### src/rtl/ahb2apb_bridge_mc_if.sv
// AHB-Lite slave port and APB3 master port of ahb2apb_bridge_mc, grouped as one bundle.
// slave = bridge view, master = view of the surrounding AHB master and APB cluster.
interface ahb2apb_bridge_mc_if #(
    parameter int ADDR_W     = 32,
    parameter int DATA_W     = 32,
    parameter int NUM_SLAVES = 4
);
    logic                  HSEL;
    logic [ADDR_W-1:0]     HADDR;
    logic [1:0]            HTRANS;
    logic                  HWRITE;
    logic [DATA_W-1:0]     HWDATA;
    logic                  HREADY;
    logic                  HREADYOUT;
    logic                  HRESP;
    logic [DATA_W-1:0]     HRDATA;
    logic [ADDR_W-1:0]     PADDR;
    logic [NUM_SLAVES-1:0] PSEL;
    logic                  PENABLE;
    logic                  PWRITE;
    logic [DATA_W-1:0]     PWDATA;
    logic [DATA_W-1:0]     PRDATA;
    logic                  PREADY;
    logic                  PSLVERR;
    logic                  post_err;

    modport slave (
        input  HSEL, HADDR, HTRANS, HWRITE, HWDATA, HREADY, PRDATA, PREADY, PSLVERR,
        output HREADYOUT, HRESP, HRDATA, PADDR, PSEL, PENABLE, PWRITE, PWDATA, post_err
    );

    modport master (
        output HSEL, HADDR, HTRANS, HWRITE, HWDATA, HREADY, PRDATA, PREADY, PSLVERR,
        input  HREADYOUT, HRESP, HRDATA, PADDR, PSEL, PENABLE, PWRITE, PWDATA, post_err
    );
endinterface

### src/rtl/ahb2apb_bridge_mc.sv
// AHB-Lite slave to APB3 master bridge with NUM_SLAVES one-hot selects, PREADY waits and PSLVERR->ERROR.
// Optional write posting is enabled by defining AHB2APB_WRITE_POSTING_EN.
module ahb2apb_bridge_mc #(
    parameter int ADDR_W     = 32,
    parameter int DATA_W     = 32,
    parameter int NUM_SLAVES = 4,
    parameter int SEL_LSB    = 12
) (
    input logic                clk,
    input logic                rst,
    ahb2apb_bridge_mc_if.slave bus
);
    localparam int IDX_W = (NUM_SLAVES > 1) ? $clog2(NUM_SLAVES) : 1;
    localparam logic [IDX_W:0] NUM_MAPPED = (IDX_W + 1)'(NUM_SLAVES);

`ifdef AHB2APB_WRITE_POSTING_EN
    localparam bit POST_EN = 1'b1;
`else
    localparam bit POST_EN = 1'b0;
`endif

    typedef enum logic [2:0] {
        IDLE, CAPT, SETUP, ACCESS, DONE, ERR1, ERR2
    } state_t;

    state_t state, state_d;

    logic [ADDR_W-1:0] cur_addr, pend_addr;
    logic              cur_write, pend_write, pend_valid, posted;
    logic [DATA_W-1:0] pwdata_q, hrdata_q;
    logic [IDX_W-1:0]  cur_idx;
    logic              accept, mapped, finish;
    logic              take_bus, take_pend, hold_pend;
    logic              latch_wdata, latch_rdata;
    logic              ready, resp, penable, apb_sel;

    assign accept  = bus.HSEL && bus.HREADY && (bus.HTRANS inside {2'b10, 2'b11});
    assign cur_idx = cur_addr[SEL_LSB +: IDX_W];
    assign mapped  = ({1'b0, cur_idx} < NUM_MAPPED);

    // Posted writes run SETUP/ACCESS in the background; a transfer taken meanwhile
    // parks in the pending slot and is started once the background cycle finishes.
    always_comb begin
        state_d     = state;
        ready       = 1'b1;
        resp        = 1'b0;
        penable     = 1'b0;
        apb_sel     = 1'b0;
        take_bus    = 1'b0;
        take_pend   = 1'b0;
        hold_pend   = 1'b0;
        latch_wdata = 1'b0;
        latch_rdata = 1'b0;
        finish      = 1'b0;
        unique case (state)
            IDLE: begin
                if (accept) begin
                    take_bus = 1'b1;
                    state_d  = CAPT;
                end
            end
            CAPT: begin
                latch_wdata = cur_write;
                if (posted) begin
                    if (mapped) begin
                        state_d   = SETUP;
                        hold_pend = accept;
                    end else begin
                        finish = 1'b1;
                    end
                end else begin
                    ready   = 1'b0;
                    state_d = mapped ? SETUP : ERR1;
                end
            end
            SETUP: begin
                ready     = posted && !pend_valid;
                apb_sel   = 1'b1;
                hold_pend = posted && accept;
                state_d   = ACCESS;
            end
            ACCESS: begin
                ready   = posted && !pend_valid;
                apb_sel = 1'b1;
                penable = 1'b1;
                if (bus.PREADY) begin
                    if (posted) begin
                        finish = 1'b1;
                    end else if (bus.PSLVERR) begin
                        state_d = ERR1;
                    end else begin
                        latch_rdata = !cur_write;
                        state_d     = DONE;
                    end
                end else begin
                    hold_pend = posted && accept;
                end
            end
            DONE, ERR2: begin
                resp = (state == ERR2);
                if (accept) begin
                    take_bus = 1'b1;
                    state_d  = CAPT;
                end else begin
                    state_d = IDLE;
                end
            end
            ERR1: begin
                ready   = 1'b0;
                resp    = 1'b1;
                state_d = ERR2;
            end
            default: state_d = IDLE;
        endcase

        if (finish) begin
            if (pend_valid) begin
                take_pend = 1'b1;
                state_d   = CAPT;
            end else if (accept) begin
                take_bus = 1'b1;
                state_d  = CAPT;
            end else begin
                state_d = IDLE;
            end
        end
    end

    always_ff @(posedge clk or posedge rst) begin
        if (rst) begin
            state      <= IDLE;
            cur_addr   <= '0;
            cur_write  <= 1'b0;
            posted     <= 1'b0;
            pend_addr  <= '0;
            pend_write <= 1'b0;
            pend_valid <= 1'b0;
            pwdata_q   <= '0;
            hrdata_q   <= '0;
        end else begin
            state <= state_d;
            if (take_bus) begin
                cur_addr  <= bus.HADDR;
                cur_write <= bus.HWRITE;
                posted    <= POST_EN && bus.HWRITE;
            end else if (take_pend) begin
                cur_addr  <= pend_addr;
                cur_write <= pend_write;
                posted    <= pend_write;
            end
            if (take_pend) begin
                pend_valid <= 1'b0;
            end else if (hold_pend && !pend_valid) begin
                pend_valid <= 1'b1;
                pend_addr  <= bus.HADDR;
                pend_write <= bus.HWRITE;
            end
            if (latch_wdata) begin
                pwdata_q <= bus.HWDATA;
            end
            if (latch_rdata) begin
                hrdata_q <= bus.PRDATA;
            end
        end
    end

`ifdef AHB2APB_WRITE_POSTING_EN
    logic post_err_q;

    always_ff @(posedge clk or posedge rst) begin
        if (rst) begin
            post_err_q <= 1'b0;
        end else if ((state == ACCESS && posted && bus.PREADY && bus.PSLVERR) ||
                     (state == CAPT && posted && !mapped)) begin
            post_err_q <= 1'b1;
        end
    end

    assign bus.post_err = post_err_q;
`else
    assign bus.post_err = 1'b0;
`endif

    assign bus.HREADYOUT = ready;
    assign bus.HRESP     = resp;
    assign bus.HRDATA    = hrdata_q;
    assign bus.PADDR     = cur_addr;
    assign bus.PWRITE    = cur_write;
    assign bus.PWDATA    = pwdata_q;
    assign bus.PENABLE   = penable;
    assign bus.PSEL      = apb_sel ? (NUM_SLAVES'(1) << cur_idx) : '0;
endmodule
### src/flat_wrapper.sv
// flat-port wrapper written by rule: the top's interface ports become plain ports
module ahb2apb_bridge_mc_flat 
#(
    parameter int ADDR_W     = 32,
    parameter int DATA_W     = 32,
    parameter int NUM_SLAVES = 4,
    parameter int SEL_LSB    = 12
)
  (clk, rst, bus_HSEL, bus_HADDR, bus_HTRANS, bus_HWRITE, bus_HWDATA, bus_HREADY, bus_PRDATA, bus_PREADY, bus_PSLVERR, bus_HREADYOUT, bus_HRESP, bus_HRDATA, bus_PADDR, bus_PSEL, bus_PENABLE, bus_PWRITE, bus_PWDATA, bus_post_err);
  ahb2apb_bridge_mc_if #(.ADDR_W(ADDR_W), .DATA_W(DATA_W), .NUM_SLAVES(NUM_SLAVES)) bus_i ();
  input logic clk;
  input logic rst;
  input wire logic [$bits(bus_i.HSEL)-1:0] bus_HSEL;
  input wire logic [$bits(bus_i.HADDR)-1:0] bus_HADDR;
  input wire logic [$bits(bus_i.HTRANS)-1:0] bus_HTRANS;
  input wire logic [$bits(bus_i.HWRITE)-1:0] bus_HWRITE;
  input wire logic [$bits(bus_i.HWDATA)-1:0] bus_HWDATA;
  input wire logic [$bits(bus_i.HREADY)-1:0] bus_HREADY;
  input wire logic [$bits(bus_i.PRDATA)-1:0] bus_PRDATA;
  input wire logic [$bits(bus_i.PREADY)-1:0] bus_PREADY;
  input wire logic [$bits(bus_i.PSLVERR)-1:0] bus_PSLVERR;
  output wire logic [$bits(bus_i.HREADYOUT)-1:0] bus_HREADYOUT;
  output wire logic [$bits(bus_i.HRESP)-1:0] bus_HRESP;
  output wire logic [$bits(bus_i.HRDATA)-1:0] bus_HRDATA;
  output wire logic [$bits(bus_i.PADDR)-1:0] bus_PADDR;
  output wire logic [$bits(bus_i.PSEL)-1:0] bus_PSEL;
  output wire logic [$bits(bus_i.PENABLE)-1:0] bus_PENABLE;
  output wire logic [$bits(bus_i.PWRITE)-1:0] bus_PWRITE;
  output wire logic [$bits(bus_i.PWDATA)-1:0] bus_PWDATA;
  output wire logic [$bits(bus_i.post_err)-1:0] bus_post_err;
  assign bus_i.HSEL = bus_HSEL;
  assign bus_i.HADDR = bus_HADDR;
  assign bus_i.HTRANS = bus_HTRANS;
  assign bus_i.HWRITE = bus_HWRITE;
  assign bus_i.HWDATA = bus_HWDATA;
  assign bus_i.HREADY = bus_HREADY;
  assign bus_i.PRDATA = bus_PRDATA;
  assign bus_i.PREADY = bus_PREADY;
  assign bus_i.PSLVERR = bus_PSLVERR;
  assign bus_HREADYOUT = bus_i.HREADYOUT;
  assign bus_HRESP = bus_i.HRESP;
  assign bus_HRDATA = bus_i.HRDATA;
  assign bus_PADDR = bus_i.PADDR;
  assign bus_PSEL = bus_i.PSEL;
  assign bus_PENABLE = bus_i.PENABLE;
  assign bus_PWRITE = bus_i.PWRITE;
  assign bus_PWDATA = bus_i.PWDATA;
  assign bus_post_err = bus_i.post_err;
  ahb2apb_bridge_mc #(.ADDR_W(ADDR_W), .DATA_W(DATA_W), .NUM_SLAVES(NUM_SLAVES), .SEL_LSB(SEL_LSB)) u_core (.clk(clk), .rst(rst), .bus(bus_i));
endmodule
### config.mk
export PLATFORM = asap7
export DESIGN_NAME = ahb2apb_bridge_mc_flat
export DESIGN_NICKNAME = d
export VERILOG_FILES = /design/src/rtl/ahb2apb_bridge_mc_if.sv /design/src/rtl/ahb2apb_bridge_mc.sv /design/src/flat_wrapper.sv
export SDC_FILE = /design/constraint.sdc
export NUM_CORES = 1
export LEC_CHECK = 0
export BUFFER_PORTS_ARGS = -buffer_cell BUFx2_ASAP7_75t_R
export CORE_ASPECT_RATIO = 1.1
export CORE_MARGIN = 1
export CORE_UTILIZATION = 54
export CORNER = TC
export DETAILED_ROUTE_END_ITERATION = 10
export MAX_ROUTING_LAYER = M5
export PLACE_DENSITY = 0.95
export SETUP_SLACK_MARGIN = 40.0
export SKIP_LAST_GASP = 1
export SLEW_MARGIN = 5
export SYNTH_ARGS = -nofsm -noshare
export SYNTH_HDL_FRONTEND = slang
export SYNTH_SLANG_ARGS = --single-unit
### constraint.sdc
# times in ps, capacitances in fF
create_clock -name clk -period 410 [get_ports clk]
set_input_delay 0 -clock clk [delete_from_list [all_inputs] [get_ports clk]]
set_output_delay 0 -clock clk [all_outputs]
set_load 2 [all_outputs]
### asap7_excerpts/config.mk
# Some lines of asap7/config.mk
# A value set with ?= is a default, which the design's own settings replace.
export DONT_USE_CELLS          = *x1p*_ASAP7* *xp*_ASAP7*
export DONT_USE_CELLS          += SDF* ICG*
export IO_PLACER_H             ?= M4
export IO_PLACER_V             ?= M5
export PLACE_DENSITY ?= 0.60
export MIN_ROUTING_LAYER       ?= M2
export MIN_CLK_ROUTING_LAYER   ?= M4
export MAX_ROUTING_LAYER       ?= M7
### asap7_excerpts/tech.lef
# Some lines of asap7/lef/asap7_tech_1x_201209.lef
LAYER M1
  TYPE ROUTING ;
  DIRECTION VERTICAL ;
  PITCH 0.036 ;
  WIDTH 0.018 ;
END M1
LAYER M2
  TYPE ROUTING ;
  DIRECTION HORIZONTAL ;
  WIDTH 0.018 ;
  PITCH 0.045 0.036 ;
END M2
LAYER M3
  TYPE ROUTING ;
  DIRECTION VERTICAL ;
  PITCH 0.036 ;
  WIDTH 0.018 ;
END M3
LAYER M4
  TYPE ROUTING ;
  DIRECTION HORIZONTAL ;
  PITCH 0.048 ;
  WIDTH 0.024 ;
END M4
LAYER M5
  TYPE ROUTING ;
  DIRECTION VERTICAL ;
  PITCH 0.048 ;
  WIDTH 0.024 ;
END M5
LAYER M6
  TYPE ROUTING ;
  DIRECTION HORIZONTAL ;
  PITCH 0.064 ;
  WIDTH 0.032 ;
END M6
LAYER M7
  TYPE ROUTING ;
  DIRECTION VERTICAL ;
  PITCH 0.064 ;
  WIDTH 0.032 ;
  TYPE ROUTING ;
  DIRECTION VERTICAL ;
END M7
# Some lines of asap7/lef/asap7sc7p5t_28_R_1x_220121a.lef
SITE asap7sc7p5t
  CLASS CORE ;
  SIZE 0.054 BY 0.270 ;
END asap7sc7p5t
### asap7_excerpts/setRC.tcl
# Some lines of asap7/setRC.tcl
# kohm/um and fF/um, for estimates until the routed wires are extracted.
set_layer_rc -layer M2 -resistance 4.62311E-02 -capacitance 1.84542E-01
set_layer_rc -layer M3 -resistance 3.63251E-02 -capacitance 1.53955E-01
set_layer_rc -layer M4 -resistance 2.03083E-02 -capacitance 1.89434E-01
set_layer_rc -layer M5 -resistance 1.93005E-02 -capacitance 1.71593E-01
set_layer_rc -layer M6 -resistance 1.18619E-02 -capacitance 1.76146E-01
set_layer_rc -layer M7 -resistance 1.25311E-02 -capacitance 1.47030E-01
set_wire_rc -signal -resistance 3.23151E-02 -capacitance 1.73323E-01
set_wire_rc -clock -resistance 5.13971E-02 -capacitance 1.44549E-01
### asap7_excerpts/cells.lib
/* Parts of the Liberty data used for synthesis and timing (excerpt, values as in the source).
   Cells: for some kinds of gate, the type with the most instances after synthesis. Some cells of
   the worst setup path after synthesis are included. Delay tables are given for some arcs of that
   path. Of an arc's conditions, only those that set its delay on the path are kept. The other
   tables are samples, cut to their first index points. All files have the units and conditions of
   the first. Other cells, attributes and tables are omitted. */
/* asap7/lib/NLDM/asap7sc7p5t_INVBUF_RVT_TT_nldm_220122.lib.gz */
library (asap7sc7p5t_INVBUF_RVT_TT_nldm_211120) {
  delay_model : table_lookup;
  capacitive_load_unit (1,ff);
  leakage_power_unit : "1pW";
  time_unit : "1ps";
  voltage_unit : "1V";
  nom_temperature : 25;
  nom_voltage : 0.7;
  operating_conditions (PVT_0P7V_25C) {
    process : 1;
    temperature : 25;
    voltage : 0.7;
  }
  lu_table_template (delay_template_7x7_x1) {
    variable_1 : input_net_transition;
    variable_2 : total_output_net_capacitance;
  }
  cell (BUFx12f_ASAP7_75t_R) {
    area : 0.26244;
    pin (Y) {
      direction : output;
      function : "A";
      timing () {
        related_pin : "A";
        timing_sense : positive_unate;
        timing_type : combinational;
        cell_fall (delay_template_7x7_x1) {
          index_1 ("5, 10, 20, 40, 80, 160, 320");
          index_2 ("5.76, 11.52, 23.04, 46.08, 92.16, 184.32, 368.64");
          values ( \
            "16.2531, 18.6136, 22.5512, 29.5339, 42.7988, 68.9533, 121.104", \
            "18.1214, 20.4883, 24.4453, 31.4325, 44.7167, 70.8636, 122.995", \
            "21.6225, 23.9807, 27.9103, 34.9016, 48.1752, 74.3416, 126.496", \
            "27.5888, 30.0249, 34.0631, 41.1239, 54.4568, 80.5981, 132.747", \
            "35.7581, 38.3931, 42.6129, 49.87, 63.2443, 89.4197, 141.538", \
            "46.9161, 49.8208, 54.4359, 61.9201, 75.4442, 101.596, 153.748", \
            "62.2664, 65.6266, 70.7808, 78.7848, 92.6449, 118.666, 170.649" \
          );
        }
      }
    }
    pin (A) {
      direction : input;
      capacitance : 2.34288;
    }
  }
  cell (INVx1_ASAP7_75t_R) {
    area : 0.04374;
    leakage_power () {
      value : 51.1588;
    }
    pin (Y) {
      direction : output;
      function : "!A";
    }
    pin (A) {
      direction : input;
      capacitance : 0.619928;
    }
  }
}
/* asap7/lib/NLDM/asap7sc7p5t_OA_RVT_TT_nldm_211120.lib.gz */
library (asap7sc7p5t_OA_RVT_TT_nldm_211120) {
  lu_table_template (delay_template_7x7_x1) {
    variable_1 : input_net_transition;
    variable_2 : total_output_net_capacitance;
  }
  cell (OA21x2_ASAP7_75t_R) {
    area : 0.10206;
    leakage_power () {
      value : 177.822;
    }
    pin (Y) {
      direction : output;
      function : "(A1 * B) + (A2 * B)";
      timing () {
        related_pin : "B";
        timing_sense : positive_unate;
        timing_type : combinational;
        when : "(A1 * !A2)";
        cell_rise (delay_template_7x7_x1) {
          index_1 ("5, 10, 20, 40, 80, 160, 320");
          index_2 ("1.44, 2.88, 5.76, 11.52, 23.04, 46.08, 92.16");
          values ( \
            "21.7928, 25.4705, 31.8497, 43.6419, 66.6094, 112.272, 203.448", \
            "22.9436, 26.6196, 33.0126, 44.8115, 67.7867, 113.45, 204.626", \
            "25.2324, 28.9025, 35.2839, 47.0827, 70.0692, 115.737, 206.917", \
            "29.2952, 33.0099, 39.4472, 51.2875, 74.2873, 119.955, 211.137", \
            "35.3927, 39.2085, 45.718, 57.6294, 80.7269, 126.425, 217.599", \
            "43.9124, 47.909, 54.5765, 66.5786, 89.7647, 135.739, 226.766", \
            "55.1543, 59.5648, 66.5564, 78.8002, 101.9, 147.681, 239.123" \
          );
        }
      }
    }
    pin (A1) {
      direction : input;
      capacitance : 0.554684;
    }
    pin (A2) {
      direction : input;
      capacitance : 0.584891;
    }
    pin (B) {
      direction : input;
      capacitance : 0.572654;
    }
  }
}
/* asap7/lib/NLDM/asap7sc7p5t_SEQ_RVT_TT_nldm_220123.lib */
library (asap7sc7p5t_SEQ_RVT_TT_nldm_220123) {
  lu_table_template (delay_template_7x7) {
    variable_1 : input_net_transition;
    variable_2 : total_output_net_capacitance;
  }
  power_lut_template (passive_power_template_7x1) {
    variable_1 : input_transition_time;
  }
  cell (DFFASRHQNx1_ASAP7_75t_R) {
    area : 0.37908;
    leakage_power () {
      value : 288.555;
    }
    pin (QN) {
      direction : output;
      function : "IQN";
      timing () {
        related_pin : "CLK";
        timing_sense : non_unate;
        timing_type : rising_edge;
        cell_rise (delay_template_7x7) {
          index_1 ("5, 10, 20, 40, 80, 160, 320");
          index_2 ("0.72, 1.44, 2.88, 5.76, 11.52, 23.04, 46.08");
          values ( \
            "51.286, 56.4726, 65.0016, 79.1087, 103.387, 149.391, 240.437", \
            "53.0107, 58.1956, 66.7304, 80.8384, 105.117, 151.12, 242.151", \
            "56.3661, 61.5683, 70.0939, 84.197, 108.496, 154.343, 245.679", \
            "61.9452, 67.1315, 75.668, 89.7751, 114.05, 160.054, 251.087", \
            "69.8395, 75.034, 83.5705, 97.6775, 121.97, 167.944, 259.157", \
            "80.5917, 85.7686, 94.3048, 108.414, 132.658, 178.637, 269.669", \
            "94.6007, 99.7828, 108.309, 122.414, 146.703, 192.672, 283.54" \
          );
        }
      }
    }
    pin (CLK) {
      direction : input;
      capacitance : 0.462899;
      internal_power () {
        when : "(!D * !RESETN * !SETN * !QN)";
        rise_power (passive_power_template_7x1) {
          index_1 ("5, 10");
          values ( \
            "0.267014, 0.264108" \
          );
        }
      }
    }
    pin (D) {
      direction : input;
      capacitance : 0.561679;
    }
    pin (RESETN) {
      direction : input;
      capacitance : 0.73979;
    }
    pin (SETN) {
      direction : input;
      capacitance : 1.07945;
    }
    ff (IQN,IQNN) {
      clear : "!SETN";
      clocked_on : "CLK";
      next_state : "!D";
      preset : "!RESETN";
    }
  }
}
==> The excerpt's cells in the synthesized netlist <==
{ "synth_cells_by_type": {"columns": ["cell", "n", "area_um2"], "rows": [
  ["DFFASRHQNx1", 135, 51.176],
  ["OA21x2", 132, 13.472],
  ["INVx1", 106, 4.636],
  ["BUFx12f", 3, 0.787],
  ["types not in the excerpt (25)", 278, 25.544],
  ["total", 654, 95.616]
]} }

==> Slew, load and delay along the worst setup path after synthesis <==
OpenSTA, ideal clock, no wires.
{ "synth_launch": {"path_kind": "register to register", "launch_clock_arrival_ps": 0.0} }
{ "synth_path_arcs": {"columns": ["cell", "pins", "edge_in_out", "in_slew_ps", "output_load_fF", "arc_delay_ps"], "rows": [
  ["DFFASRHQNx1", "CLK->QN", "rise->rise", 0.0, 1.20, 53.0],
  ["BUFx6f", "A->Y", "rise->rise", 23.9, 6.81, 23.9],
  ["INVx4", "A->Y", "rise->fall", 14.6, 2.71, 8.3],
  ["OR3x1", "A->Y", "fall->fall", 8.4, 1.13, 28.5],
  ["OR5x1", "E->Y", "fall->fall", 14.7, 1.20, 50.5],
  ["BUFx6f", "A->Y", "fall->fall", 19.9, 13.25, 28.2],
  ["BUFx12f", "A->Y", "fall->fall", 19.8, 9.90, 23.2],
  ["NAND2x1", "B->Y", "fall->rise", 11.3, 0.57, 9.9],
  ["OA21x2", "B->Y", "rise->rise", 16.9, 0.56, 22.3]
]} }
{ "synth_capture": {"arrival_time_ps": 247.8, "required_time_ps": 391.2, "slack_ps": 143.4} }

==> summary.md <==
| Metric | Value |
|---|---|
| Sequential element share of the synthesized area | `0.5352` |
| M4 Wirelength | `459 µm` |
| Worst vdd ir | `6.718 mV` |
| Mapped Area | `95.62 µm²` |
| CTS tree | `done` |
| Max stage delay cell, worst path | `DFFASRHQNx1` |
| Critical Path Source Type | `register` |
| Crit path DAT | `433 ps` |
| Fillers | `550` |
| IO Port Bufs | `207` |
| Inserted Diodes | `0` |
| Slew of the pin with the lowest slew margin | `176.1 ps` |
| Clock sink count | `135` |
| Area grow syn2layout | `58.51%` |
| Max transition margin | `0.4498` |
| Final Hold Fails | `0` |
| Synthesized area per cell | `0.1462 µm²` |
| Drt first pass iters | `4` |
| Number of CTS-inserted buffers | `17` |
| RSZ-0062 raised after global routing | `false` |
| Boundary pin count | `210` |
| CP Capture Type | `register` |
| Vias in the first global route | `8074` |
| DP Cell Count | `1062` |
| Total number of vias | `9812` |
| Overflow after GRT | `0` |
| Overall routing resource usage | `0.1746` |
| Root buf cell | `BUFx4` |
| Final Slew Violations | `0` |
| Syn Inst Count | `654` |
| Final Skew | `4.822 ps` |
| DR iter-0 viols | `321` |
| Die area | `234.3 µm²` |
| Final setup viols | `0` |
| Seq cells post-synth | `135` |
| Crit path max fanout | `53` |
| WL per Instance | `2.218 µm` |
| Req. time, crit path | `473 ps` |
| Peak Freq | `2702 MHz` |
| First-pass GRT wire length | `4001 µm` |
| RD Place Congestion | `0.6302` |
| M3 WL | `1822 µm` |
| Power Density | `15810 nW/µm²` |
| H-tree levels | `4` |
| Slowest stage delay, CP | `92 ps` |
| Status | `complete, no violations` |
| YS warnings | `1` |
| Layout Cells excl Fill | `1504` |
| CTS Buffer Depth | `2` |
| DRC | `0` |
| Placed wire-length estimate | `1419 µm` |
| Vias per cell | `6.524` |
| Setup tns final | `0 ps` |
| Core area | `174.0 µm²` |
| WL M2 | `891 µm` |
| Largest net degree at the start of global routing | `106` |
| Fraction of layout cells with a size suffix above 1 | `0.5742` |
| Min-Delay Path Class | `in2reg` |
| Crit path time final | `370.1 ps` |
| Chip height | `15.96 µm` |
| Clk Latency, worst-skew pair | `83 ps` |
| Setup WS post-layout | `39.87 ps` |
| Rows | `51` |
| Maxcap violations | `0` |
| Nets | `1495` |
| Netlist cell types | `29` |
| Total wire length | `3336 µm` |
| Crit path cell chain | `OR3x1, BUFx3, NAND3x1, BUFx6f, OA21x2, BUFx2` |
| Die Width | `14.69 µm` |
| Leak | `0.1139 µW` |
| Final core occ | `0.8710` |
| Crit share post-route | `0.9027` |
| Starting Density | `0.5495` |
| Dpl ws | `92.99 ps` |
| Setup CP Type | `reg2reg` |
| DRT antenna net count | `0` |
| Clock transition at the registers of the reported paths | `15 ps` |
## report_power, final
group / leakage (µW) / total [µW] / internal [µW] / switching (µW)
registers: 0.0258 / 825 / 662 / 163
clock network: 0.00732 / 391 / 227 / 164
logic: 0.0807 / 1180 / 630 / 549
total: 0.114 / 2400 / 1520 / 877
## cells in the final DEF (no fill, tap or decap)
| cell type | count |
|---|---|
| BUFx2 | 618 |
| DFFASRHQNx1 | 135 |
| TIEHIx1 | 135 |
| OA21x2 | 132 |
| INVx1 | 105 |
| NAND2x1 | 100 |
| AND3x1 | 37 |
| AO21x1 | 37 |
| AOI21x1 | 33 |
| BUFx10 | 19 |
| BUFx6f | 6 |
| BUFx3 | 6 |
| OR3x1 | 4 |
| INVx4 | 4 |
| INVx3 | 4 |
| AND2x2 | 3 |
| OA211x2 | 3 |
| INVx5 | 3 |
| AND4x1 | 2 |
| AO32x1 | 2 |
| NOR2x1 | 2 |
| BUFx8 | 2 |
| NAND3x1 | 1 |
| INVx2 | 1 |
| OR4x1 | 1 |
| NOR2x2 | 1 |
| NAND2x2 | 1 |
| OR5x1 | 1 |
| AO22x1 | 1 |
| XOR2x2 | 1 |
| TIELOx1 | 1 |
| BUFx4 | 1 |
## metal layers
layer / global-route usage / share of wire / up-vias
M4: 0.04194 / 0.14 / 164
M2: 0.2783 / 0.27 / 5137
M1: - / - / 3418
M7: - / 0 / -
M5: 0.03922 / 0.049 / 0
M6: - / 0 / 0
M3: 0.2926 / 0.55 / 1093
## kinds of logic after synthesis
logic type / Yosys count / share of synthesized area
AOI/OAI and AO/OA: 208 / 0.2225
xor gates and xnor gates: 1 / 0.001677
buffers and inverters: 155 / 0.09698
DFF: 135 / 0.5352
other: 2 / 0.0009149
and+or+nand+nor: 153 / 0.1427
## synth_stat cells
master / number / area [µm²]
AND2x2: 3 / 0.2624
AND3x1: 37 / 3.237
AND4x1: 2 / 0.2041
AO21x1: 37 / 3.237
AO22x1: 1 / 0.1312
AO32x1: 2 / 0.2333
AOI21x1: 33 / 3.849
BUFx12f: 3 / 0.7873
BUFx2: 22 / 1.604
BUFx3: 18 / 1.575
BUFx4f: 2 / 0.2333
BUFx6f: 2 / 0.2916
DFFASRHQNx1: 135 / 51.18
INVx1: 106 / 4.636
INVx2: 1 / 0.05832
INVx4: 1 / 0.08748
NAND2x1: 100 / 8.748
NAND2x2: 1 / 0.1458
NAND3x1: 1 / 0.1604
NOR2x1: 2 / 0.1750
NOR2x2: 1 / 0.1458
OA211x2: 3 / 0.3499
OA21x2: 132 / 13.47
OR3x1: 4 / 0.3499
OR4x1: 1 / 0.1021
OR5x1: 1 / 0.1166
TIEHIx1: 1 / 0.04374
TIELOx1: 1 / 0.04374
XOR2x2: 1 / 0.1604
## layout make-up
type                       instances  area [µm²]  area share
clock buffer                      22       4.330     0.02857
clock inverter                     9      0.7727    0.005099
inverter                         108       4.826     0.03184
multi-input combinational        362       35.08      0.2315
sequential                       135       51.18      0.3377
tap                              102       2.974     0.01962
tie                              136       5.949     0.03925
timing repair buffer             630       46.45      0.3065
## state kept, by name, summed over array words and instances (netlist names)
register           cells
u_core.bus.PWRITE      1
u_core.state           3
u_core.pend_addr      32
u_core.pend_write      1
u_core.posted          1
u_core.pend_valid      1
u_core.bus.HRDATA     32
u_core.bus.PADDR      32
u_core.bus.PWDATA     32
## worst paths after layout
kind | slack, ps | from | depth (start not counted) | end
max | 40 | u_core.state[1]$_DFFE_PP0P_ | 6 | u_core.pend_addr[25]$_DFFE_PP0P_
max in group asynchronous | 334 | rst | 6 | u_core.pend_valid$_DFFE_PP0P_
min in group asynchronous | 17 | rst | 6 | u_core.bus.PWDATA[31]$_DFFE_PP0P_
min reg2reg | 73 | u_core.pend_addr[12]$_DFFE_PP0P_ | 2 | u_core.bus.PADDR[12]$_DFFE_PP0P_
max reg2reg | 40 | u_core.state[1]$_DFFE_PP0P_ | 6 | u_core.pend_addr[25]$_DFFE_PP0P_
min | 2 | bus_HADDR[20] | 6 | u_core.bus.PADDR[20]$_DFFE_PP0P_
## repair_timing
action                                 4_1_cts  5_1_grt
setup endpoints to repair                    0        0
gates resized for setup                      0        0
endpoints found under the hold margin      163      133
hold buffers                               220      191
setup buffers                                0        0
## stage by stage
stage               total power (µW)  cell area, µm²  hold WS [ps]
global placement                1704           116.5         18.71
CTS                             2245           137.6        -59.87
detailed placement              1721           116.5         19.13
floorplan                       1499           101.5         10.67
global route                    2443           151.6        0.3615
finish                          2396           151.6         1.855
## critical path, delay by kind of cell, from the launching register on
kind	cells	cell delay, ps
flip-flops	1	92
buffers and inverters	3	95
AO/OA/AOI/OAI	1	44
AND/OR/NAND/NOR	2	78
Note: power is estimated with default switching activity, not from simulation.
